--- src/rtl/multdiv_pkg.sv ---
// multdiv_pkg: FSM state encoding, op encoding and the watchdog default shared by
// the mult/div issue controller and its watchdog.
package multdiv_pkg;

   typedef logic [1:0] md_state_t;

   localparam logic [1:0] ST_IDLE  = 2'd0;
   localparam logic [1:0] ST_START = 2'd1;
   localparam logic [1:0] ST_WAIT  = 2'd2;
   localparam logic [1:0] ST_WB    = 2'd3;

   localparam logic OP_MULT = 1'b0;
   localparam logic OP_DIV  = 1'b1;

   localparam int unsigned TIMEOUT_CYCLES_DEFAULT = 40;

endpackage

--- src/rtl/multdiv_watchdog.sv ---
// multdiv_watchdog: WAIT-cycle counter with clear/enable and a terminal-count flag.
// Only compiled when MULTDIV_ISSUE_TIMEOUT_EN is defined.
`ifdef MULTDIV_ISSUE_TIMEOUT_EN
module multdiv_watchdog #(
   parameter int unsigned LIMIT = 40
) (
   input  logic clock,
   input  logic reset,
   input  logic clear_i,
   input  logic enable_i,
   output logic terminal_o
);

   localparam int unsigned CNT_W = (LIMIT > 1) ? $clog2(LIMIT) : 1;

   logic [CNT_W-1:0] count_q;
   logic [CNT_W-1:0] count_d;

   // terminal_o marks the LIMIT-th enabled cycle; the count parks there until cleared
   assign terminal_o = (count_q == CNT_W'(LIMIT - 1));

   always_comb begin
      count_d = count_q;
      if (clear_i) begin
         count_d = '0;
      end else if (enable_i && !terminal_o) begin
         count_d = count_q + CNT_W'(1);
      end
   end

   always_ff @(posedge clock) begin
      if (reset) begin
         count_q <= '0;
      end else begin
         count_q <= count_d;
      end
   end

endmodule
`endif

--- src/rtl/multdiv_issue.sv ---
// multdiv_issue: issues one multiply/divide to an external unit and writes back the result.
// Define MULTDIV_ISSUE_TIMEOUT_EN to add a WAIT watchdog of TIMEOUT_CYCLES cycles.
module multdiv_issue
   import multdiv_pkg::*;
#(
   parameter int unsigned TIMEOUT_CYCLES = TIMEOUT_CYCLES_DEFAULT
) (
   input  logic        clock,
   input  logic        reset,
   input  logic        issue_valid,
   input  logic        issue_op,
   input  logic [4:0]  issue_rd,
   input  logic [31:0] issue_a,
   input  logic [31:0] issue_b,
   input  logic        flush,
   output logic        issue_ready,
   output logic        stall,
   output logic [31:0] md_operandA,
   output logic [31:0] md_operandB,
   output logic        md_ctrl_MULT,
   output logic        md_ctrl_DIV,
   input  logic [31:0] md_result,
   input  logic        md_exception,
   input  logic        md_resultRDY,
   output logic        wb_valid,
   output logic [4:0]  wb_rd,
   output logic [31:0] wb_data,
   output logic        wb_exception
);

   if (TIMEOUT_CYCLES == 0) begin : g_bad_timeout
      $error("multdiv_issue: TIMEOUT_CYCLES must be at least 1");
   end

   md_state_t   state_q, state_d;
   logic        op_q, op_d;
   logic [4:0]  rd_q, rd_d;
   logic [31:0] a_q, a_d;
   logic [31:0] b_q, b_d;
   logic [4:0]  wb_rd_q, wb_rd_d;
   logic [31:0] wb_data_q, wb_data_d;
   logic        wb_exc_q, wb_exc_d;
   logic        res_exc;

   logic in_idle, in_start, in_wait, in_wb;
   assign in_idle  = (state_q == ST_IDLE);
   assign in_start = (state_q == ST_START);
   assign in_wait  = (state_q == ST_WAIT);
   assign in_wb    = (state_q == ST_WB);

`ifdef MULTDIV_ISSUE_TIMEOUT_EN
   logic wd_terminal;

   multdiv_watchdog #(
      .LIMIT(TIMEOUT_CYCLES)
   ) u_watchdog (
      .clock     (clock),
      .reset     (reset),
      .clear_i   (!in_wait),
      .enable_i  (in_wait),
      .terminal_o(wd_terminal)
   );
`endif

   // A divide-by-zero flag is only meaningful for divides
   assign res_exc = md_exception & (op_q == OP_DIV);

   always_comb begin
      state_d   = state_q;
      op_d      = op_q;
      rd_d      = rd_q;
      a_d       = a_q;
      b_d       = b_q;
      wb_rd_d   = wb_rd_q;
      wb_data_d = wb_data_q;
      wb_exc_d  = wb_exc_q;
      case (state_q)
         ST_IDLE: begin
            if (issue_valid) begin
               op_d    = issue_op;
               rd_d    = issue_rd;
               a_d     = issue_a;
               b_d     = issue_b;
               state_d = ST_START;
            end
         end
         ST_START: begin
            state_d = flush ? ST_IDLE : ST_WAIT;
         end
         ST_WAIT: begin
            // flush beats a same-cycle result; a result beats the terminal count
            if (flush) begin
               state_d = ST_IDLE;
            end else if (md_resultRDY) begin
               wb_rd_d   = rd_q;
               wb_exc_d  = res_exc;
               wb_data_d = res_exc ? 32'd0 : md_result;
               state_d   = ST_WB;
`ifdef MULTDIV_ISSUE_TIMEOUT_EN
            end else if (wd_terminal) begin
               wb_rd_d   = rd_q;
               wb_exc_d  = 1'b1;
               wb_data_d = 32'd0;
               state_d   = ST_WB;
`endif
            end
         end
         ST_WB: begin
            state_d = ST_IDLE;
         end
         default: begin
            state_d = ST_IDLE;
         end
      endcase
   end

   always_ff @(posedge clock) begin
      if (reset) begin
         state_q   <= ST_IDLE;
         op_q      <= OP_MULT;
         rd_q      <= '0;
         a_q       <= '0;
         b_q       <= '0;
         wb_rd_q   <= '0;
         wb_data_q <= '0;
         wb_exc_q  <= 1'b0;
      end else begin
         state_q   <= state_d;
         op_q      <= op_d;
         rd_q      <= rd_d;
         a_q       <= a_d;
         b_q       <= b_d;
         wb_rd_q   <= wb_rd_d;
         wb_data_q <= wb_data_d;
         wb_exc_q  <= wb_exc_d;
      end
   end

   assign issue_ready  = in_idle;
   assign stall        = (in_idle & issue_valid) | in_start | in_wait;
   assign md_operandA  = (in_start | in_wait) ? a_q : 32'd0;
   assign md_operandB  = (in_start | in_wait) ? b_q : 32'd0;
   assign md_ctrl_MULT = in_start & (op_q == OP_MULT);
   assign md_ctrl_DIV  = in_start & (op_q == OP_DIV);
   assign wb_valid     = in_wb;
   assign wb_rd        = wb_rd_q;
   assign wb_data      = wb_data_q;
   assign wb_exception = wb_exc_q;

endmodule

--- config.mk ---
export PLATFORM = asap7
export DESIGN_NAME = multdiv_issue
export DESIGN_NICKNAME = d
export VERILOG_FILES = /design/src/rtl/multdiv_pkg.sv /design/src/rtl/multdiv_watchdog.sv /design/src/rtl/multdiv_issue.sv
export SDC_FILE = /design/constraint.sdc
export NUM_CORES = 1
export LEC_CHECK = 0
export BUFFER_PORTS_ARGS = -buffer_cell BUFx2_ASAP7_75t_R
export CAP_MARGIN = 20
export CORE_MARGIN = 1
export CORE_UTILIZATION = 50
export CORNER = TC
export CTS_CLUSTER_SIZE = 24
export DETAILED_ROUTE_END_ITERATION = 6
export PLACE_DENSITY = 0.88
export RECOVER_POWER = 100
export SLEW_MARGIN = 30
export SYNTH_ARGS = -nofsm -noshare
export SYNTH_HDL_FRONTEND = slang
export SYNTH_SLANG_ARGS = --single-unit
--- constraint.sdc ---
# times in ps, capacitances in fF
create_clock -name clock -period 310 [get_ports clock]
set_clock_uncertainty 10 [all_clocks]
set_input_delay 31 -clock clock [delete_from_list [all_inputs] [get_ports clock]]
set_output_delay 31 -clock clock [all_outputs]
set_load 5 [all_outputs]
Yosys cells after proc, flatten, opt, wreduce, memory -nomap -nowiden
Index checks and enable logic that the tools add are counted.

Equal/unequal tests: 5. Muxes and demuxes: 8. Bitwise logic cells: 9. Reduce and logical (&&, ||, !) cells: 4.

Operator list (count): $mux 32 (3); $mux 2 (4); $pmux 2 s4 (1); $and 1x1->1 (4); $eq 2x2->1 const B (2); $reduce_and 2->1 (2); $ne 3x3->1 const B (1); $or 1x1->1 (3); $reduce_and 3->1 (1); $eq 2x1->1 const B (1); $logic_not 2->1 (1); $ne 2x2->1 const B (1); $not 1->1 (2).

Output and inout port bits: 107. Logic and storage cells: 34. Bits in registers: 110.

Depth between registers and ports, before layout
Depth after elaboration: 4. Depth in mapped cells: 6. Gate-level depth less buffers: 4.

Worst setup path before layout
Ideal clock, no wire load.

Path type: register to output. From: reg state_q[0]. To: out md_operandA[22]. Required time: 269.0 ps. Buffers on the path: 2. Setup slack: 64.1 ps. Cell stages (with the launch flop): 5. Arrival time: 204.9 ps. Path through: DFFHQNx1 -> XNOR2x2 -> BUFx3 -> BUFx3 -> NOR2x1.

Cells in the longest elaborated chain, start to end: 3. Elaborated cells on any way between the ends: 4. Classes of those cells: 2 x eq/ne; 1 x mux; 1 x bitwise.

RTL lines: from (decl) (line multdiv_issue.sv:35) `md_state_t state_q, state_d;`; from (signal assigned) (line multdiv_issue.sv:128) `state_q <= state_d;`; $eq 2x1->1 / $eq 2x2->1 (equally long branches) (line multdiv_issue.sv:47, multdiv_issue.sv:48); $or 1x1->1 (*) (line multdiv_issue.sv:141) `assign md_operandA = (in_start | in_wait) ? a_q : 32'd0;`; $mux 32 (*) (line multdiv_issue.sv:141); to (decl) (line multdiv_issue.sv:18) `output logic [31:0] md_operandA,`.

Mark *: on every way between the ends. The rest lies on a longest branch, timed or not.

Final worst setup path
From: reg state_q[0]. To: out md_operandB[21].

Cells in the longest elaborated chain, start to end: 3. Elaborated cells on any way between the ends: 4. Classes of those cells: 2 x eq/ne; 1 x mux; 1 x bitwise.

RTL lines: $eq 2x1->1 / $eq 2x2->1 (equally long branches) (line multdiv_issue.sv:47, multdiv_issue.sv:48); $or 1x1->1 (*) (line multdiv_issue.sv:142) `assign md_operandB = (in_start | in_wait) ? b_q : 32'd0;`; $mux 32 (*) (line multdiv_issue.sv:142); to (decl) (line multdiv_issue.sv:19) `output logic [31:0] md_operandB,`.

Marks and branches as above.

==> metrics.txt <==
net switching share of the total power 28.4%; worst max-slew margin expressed relative to the limit 52.7%; final hold viol count 0; number of maximum-capacitance constraint violations 0; measured slew at the worst slew-check pin 151 ps; Overall Global Routing Usage between 10% and 20%; final critical path time including I/O delays and setup 316 ps; DRC viols 0; cell type group with the largest total delay on the critical path buffers and inverters; H-Tree Level Count 3; Slew Limit Fails 0; antenna-violating nets left 0; post-synth design cell area 70.0 sq um; gate count after technology mapping 533; sequential cell fraction of total power roughly half; chip width 13.8 um; worst hold-check slack roughly 5.3 ps; average wire length per cell after detail routing roughly 2 um; status complete, but fails checks; Required @ worst endpoint between 200 and 300 ps; Power Dens Cells around 9000 nW/um^2; Total Nets Final around 1.1k; via count of the first global-routing pass ~6.3k; routed length on M2 632 um; portion of the clock cycle consumed by the worst path in the final layout 102%; area post-placement about 85 sq um; net switching power 272 uW; library cells used by synthesis 21; max frequency 3170 MHz; number of gates on the worst path with buffers counted 5; die area about 190 sq um; Design Area, Final 106 sq um; worst setup slack for register-to-register paths ~10 ps; Lkg Pwr ~0.10 uW; library cell contributing the largest single delay on the critical path DFFHQNx1; clock tree from TritonCTS done; fill cell instance count of the final layout around 520; GP Congestion ~0.58; #FFs+latches synth 110; number of rows created at floorplan 43; count of routing violations after the opening detailed-route iteration about 180; critical path peak fanout 7; Post-DP HPWL between 1000 and 1500 um; area overhead of the layout relative to synthesis 51.2%; cells traversed along the worst timing path XNOR2x2 > BUFx6f > BUFx12f > NOR2x1 > BUFx3; Post-Route WL 2070 um; worst hold-check path type in2reg; yosys warns 1; mean instance size in the synthesized netlist between 0.1 and 0.15 sq um; capture point of the worst reg-to-reg path wb_data[28]; CP arrival ~270 ps; fraction of layout instances using a drive strength above 1 between 50% and 60%; clock-pin transition on the worst setup and hold timing paths roughly 30 ps; diode count 0; share of total power in the clock network between 20% and 30%; Root Buffer BUFx4; area taken by multi-input logic gates between 30 and 40 sq um; length of routed M4 wiring ~260 um; depth of the most critical reg-to-reg path 6; element type at the critical path end primary output; Combinational Power Share approximately a quarter; total via count in the routed design between 6k and 7k; Internal Dissipation slightly below 700 uW; vertical extent of the die approximately 14 um; worst setup path start state_q[0]; reg-to-reg startpoint state_q[1]; number of buffers on the longest clock path 2; number of endpoints failing setup at the final stage 33; insertion delay to the later sink of the worst-skew pair roughly 66 ps; syn_nets around 640; Worst Setup EP md_operandB[21]; Buffers & Inverters on Critical Path 3; initial standard-cell utilization of the core 51.2%; total CTS buffers 9; first-pass GRT wire length a little under 3000 um; IR drop worst, VDD roughly 0.0046 V; unrepaired setup endpoints after global routing yes; failing checks negative setup slack; type of the worst setup path reg2out; standard cell core area 137 sq um; critical path launch point type register; fraction of the yosys area taken by sequential cells between 40% and 50%; FF+latch area around 32 sq um; leftover overflow at the end of global routing 0; largest net degree at the start of global routing 77; Clock Sinks 110; stage delay of the slowest cell on the critical path between 60 and 70 ps; number of top-level pins approximately 220; M3 wire len approximately 1100 um; slack of the critical path -5.78 ps; via/cell ratio between 6 and 7; number of buffers inserted by port buffering approximately 210; first drt pass iteration count 4
-- cell type report --
cell class | count | share of cell area (%)
inverters | 51 | 2.12
clock inverters | 1 | 0.0964
flip-flops and latches | 110 | 30.3
multi-input cells | 328 | 30.0
repair buffers | 443 | 33.3
well taps | 86 | 2.37
clock buffers | 14 | 1.72
-- logic make-up (layout without fill, tap and decap cells) --
kind of cell           Yosys count  after routing  synth area share (%)
XOR/XNOR                         1              2                 0.229
AND/OR/NAND/NOR                217            217                  27.4
buffers and inverters           96            509                  9.85
flip-flops                     110            110                  45.8
AO/OA/AOI/OAI                  109            109                  16.7
-- layout by cell type, fill, tap and decap left out --
cell | synthesis | layout
INVx2 | 0 | 1
BUFx4 | 0 | 10
BUFx4f | 1 | 1
BUFx12f | 1 | 4
OR3x1 | 2 | 2
OR4x1 | 1 | 1
BUFx24 | 0 | 1
NAND2x2 | 1 | 2
XNOR2x2 | 1 | 1
BUFx6f | 13 | 18
AND2x4 | 1 | 1
OA211x2 | 74 | 74
DFFHQNx2 | 0 | 1
BUFx2 | 16 | 360
OA21x2 | 2 | 2
OR4x2 | 1 | 1
BUFx10 | 0 | 1
NOR2x1 | 98 | 89
DFFHQNx1 | 110 | 109
BUFx3 | 14 | 62
XNOR2x1 | 0 | 1
NOR2x2 | 0 | 9
INVx1 | 51 | 50
NAND2x1 | 70 | 69
OR2x2 | 6 | 6
AO21x1 | 33 | 33
AND4x1 | 0 | 1
INVx5 | 0 | 1
AND3x1 | 36 | 36
-- state kept, by name, summed over array words and instances, names as in the netlist --
signal,cells
rd_q,5
op_q,1
wb_exception,1
b_q,32
a_q,32
state_q,2
wb_rd,5
wb_data,32
-- how the worst min path moves through the flow --
stage                      from    endpoint  slack (ps)  cells after the start
detailed placement        flush  state_q[1]          49                      3
floorplan                 flush  state_q[1]          28                      2
finish                    flush  state_q[1]           5                      5
global placement          flush  state_q[1]          49                      3
CTS                 issue_a[27]     a_q[27]         -18                      2
global route        issue_rd[1]     rd_q[1]         0.9                      3
-- routing by layer --
| metal | GRT usage (%) | share of wire (%) | vias to the layer above |
|---|---|---|---|
| M1 | - | - | 2551 |
| M2 | 23.7 | 31 | 3382 |
| M3 | 24.2 | 51 | 547 |
| M4 | 5.32 | 13 | 137 |
| M5 | 5.27 | 5.9 | 0 |
| M6 | 0 | 0 | 0 |
| M7 | 0 | 0 | - |
-- synth_stat cells --
library cell	count	area [sq um]
BUFx6f	13	1.90
OA211x2	74	8.63
XNOR2x2	1	0.160
OA21x2	2	0.204
AND2x4	1	0.146
OR4x2	1	0.117
OR2x2	6	0.525
AO21x1	33	2.89
NOR2x1	98	8.57
BUFx12f	1	0.262
AND4x2	1	0.117
OR3x1	2	0.175
NAND2x1	70	6.12
AND3x1	36	3.15
BUFx4f	1	0.117
OR4x1	1	0.102
DFFHQNx1	110	32.1
BUFx2	16	1.17
INVx1	51	2.23
BUFx3	14	1.22
NAND2x2	1	0.146
-- worst reg2reg max path: cells and delay by family, from the launching register on --
family,cells,stage delay [ps]
AOI/OAI and AO/OA,1,17
buffers and inverters,3,84
DFF,1,69
and+or+nand+nor,2,108
-- repair_timing --
action                                 CTS  global route
cloned                                   2             4
hold buffers                           166            34
endpoints found under the hold margin  100            17
pin swaps                                1             2
resized for setup                       27            76
setup endpoints to repair               65            62
setup buffers                            6             5
-- metrics by stage --
| step | utilization (%) | instances | TNS [ps] | power (uW) | setup slack (ps) |
|---|---|---|---|---|---|
| after floorplan | - | 533 | 0 | 614 | 64.1 |
| after global placement | 62.2 | 801 | 0 | 648 | 36.6 |
| after detailed placement | 62.2 | 801 | 0 | 651 | 32.5 |
| after CTS | 73.4 | 990 | 0 | 923 | 0.0343 |
| after global routing | 77.5 | 1033 | -561 | 977 | -15.5 |
| final | 77.5 | 1033 | -81.1 | 957 | -5.78 |
-- power groups by stage --
stage,combinational (uW),sequential [uW],clock [uW]
after floorplan,129,485,0
after global placement,161,488,0
after detailed placement,163,488,0
after CTS,206,470,247
after global routing,245,473,260
final,237,472,249
Note: power is estimated with default switching activity, not from simulation.
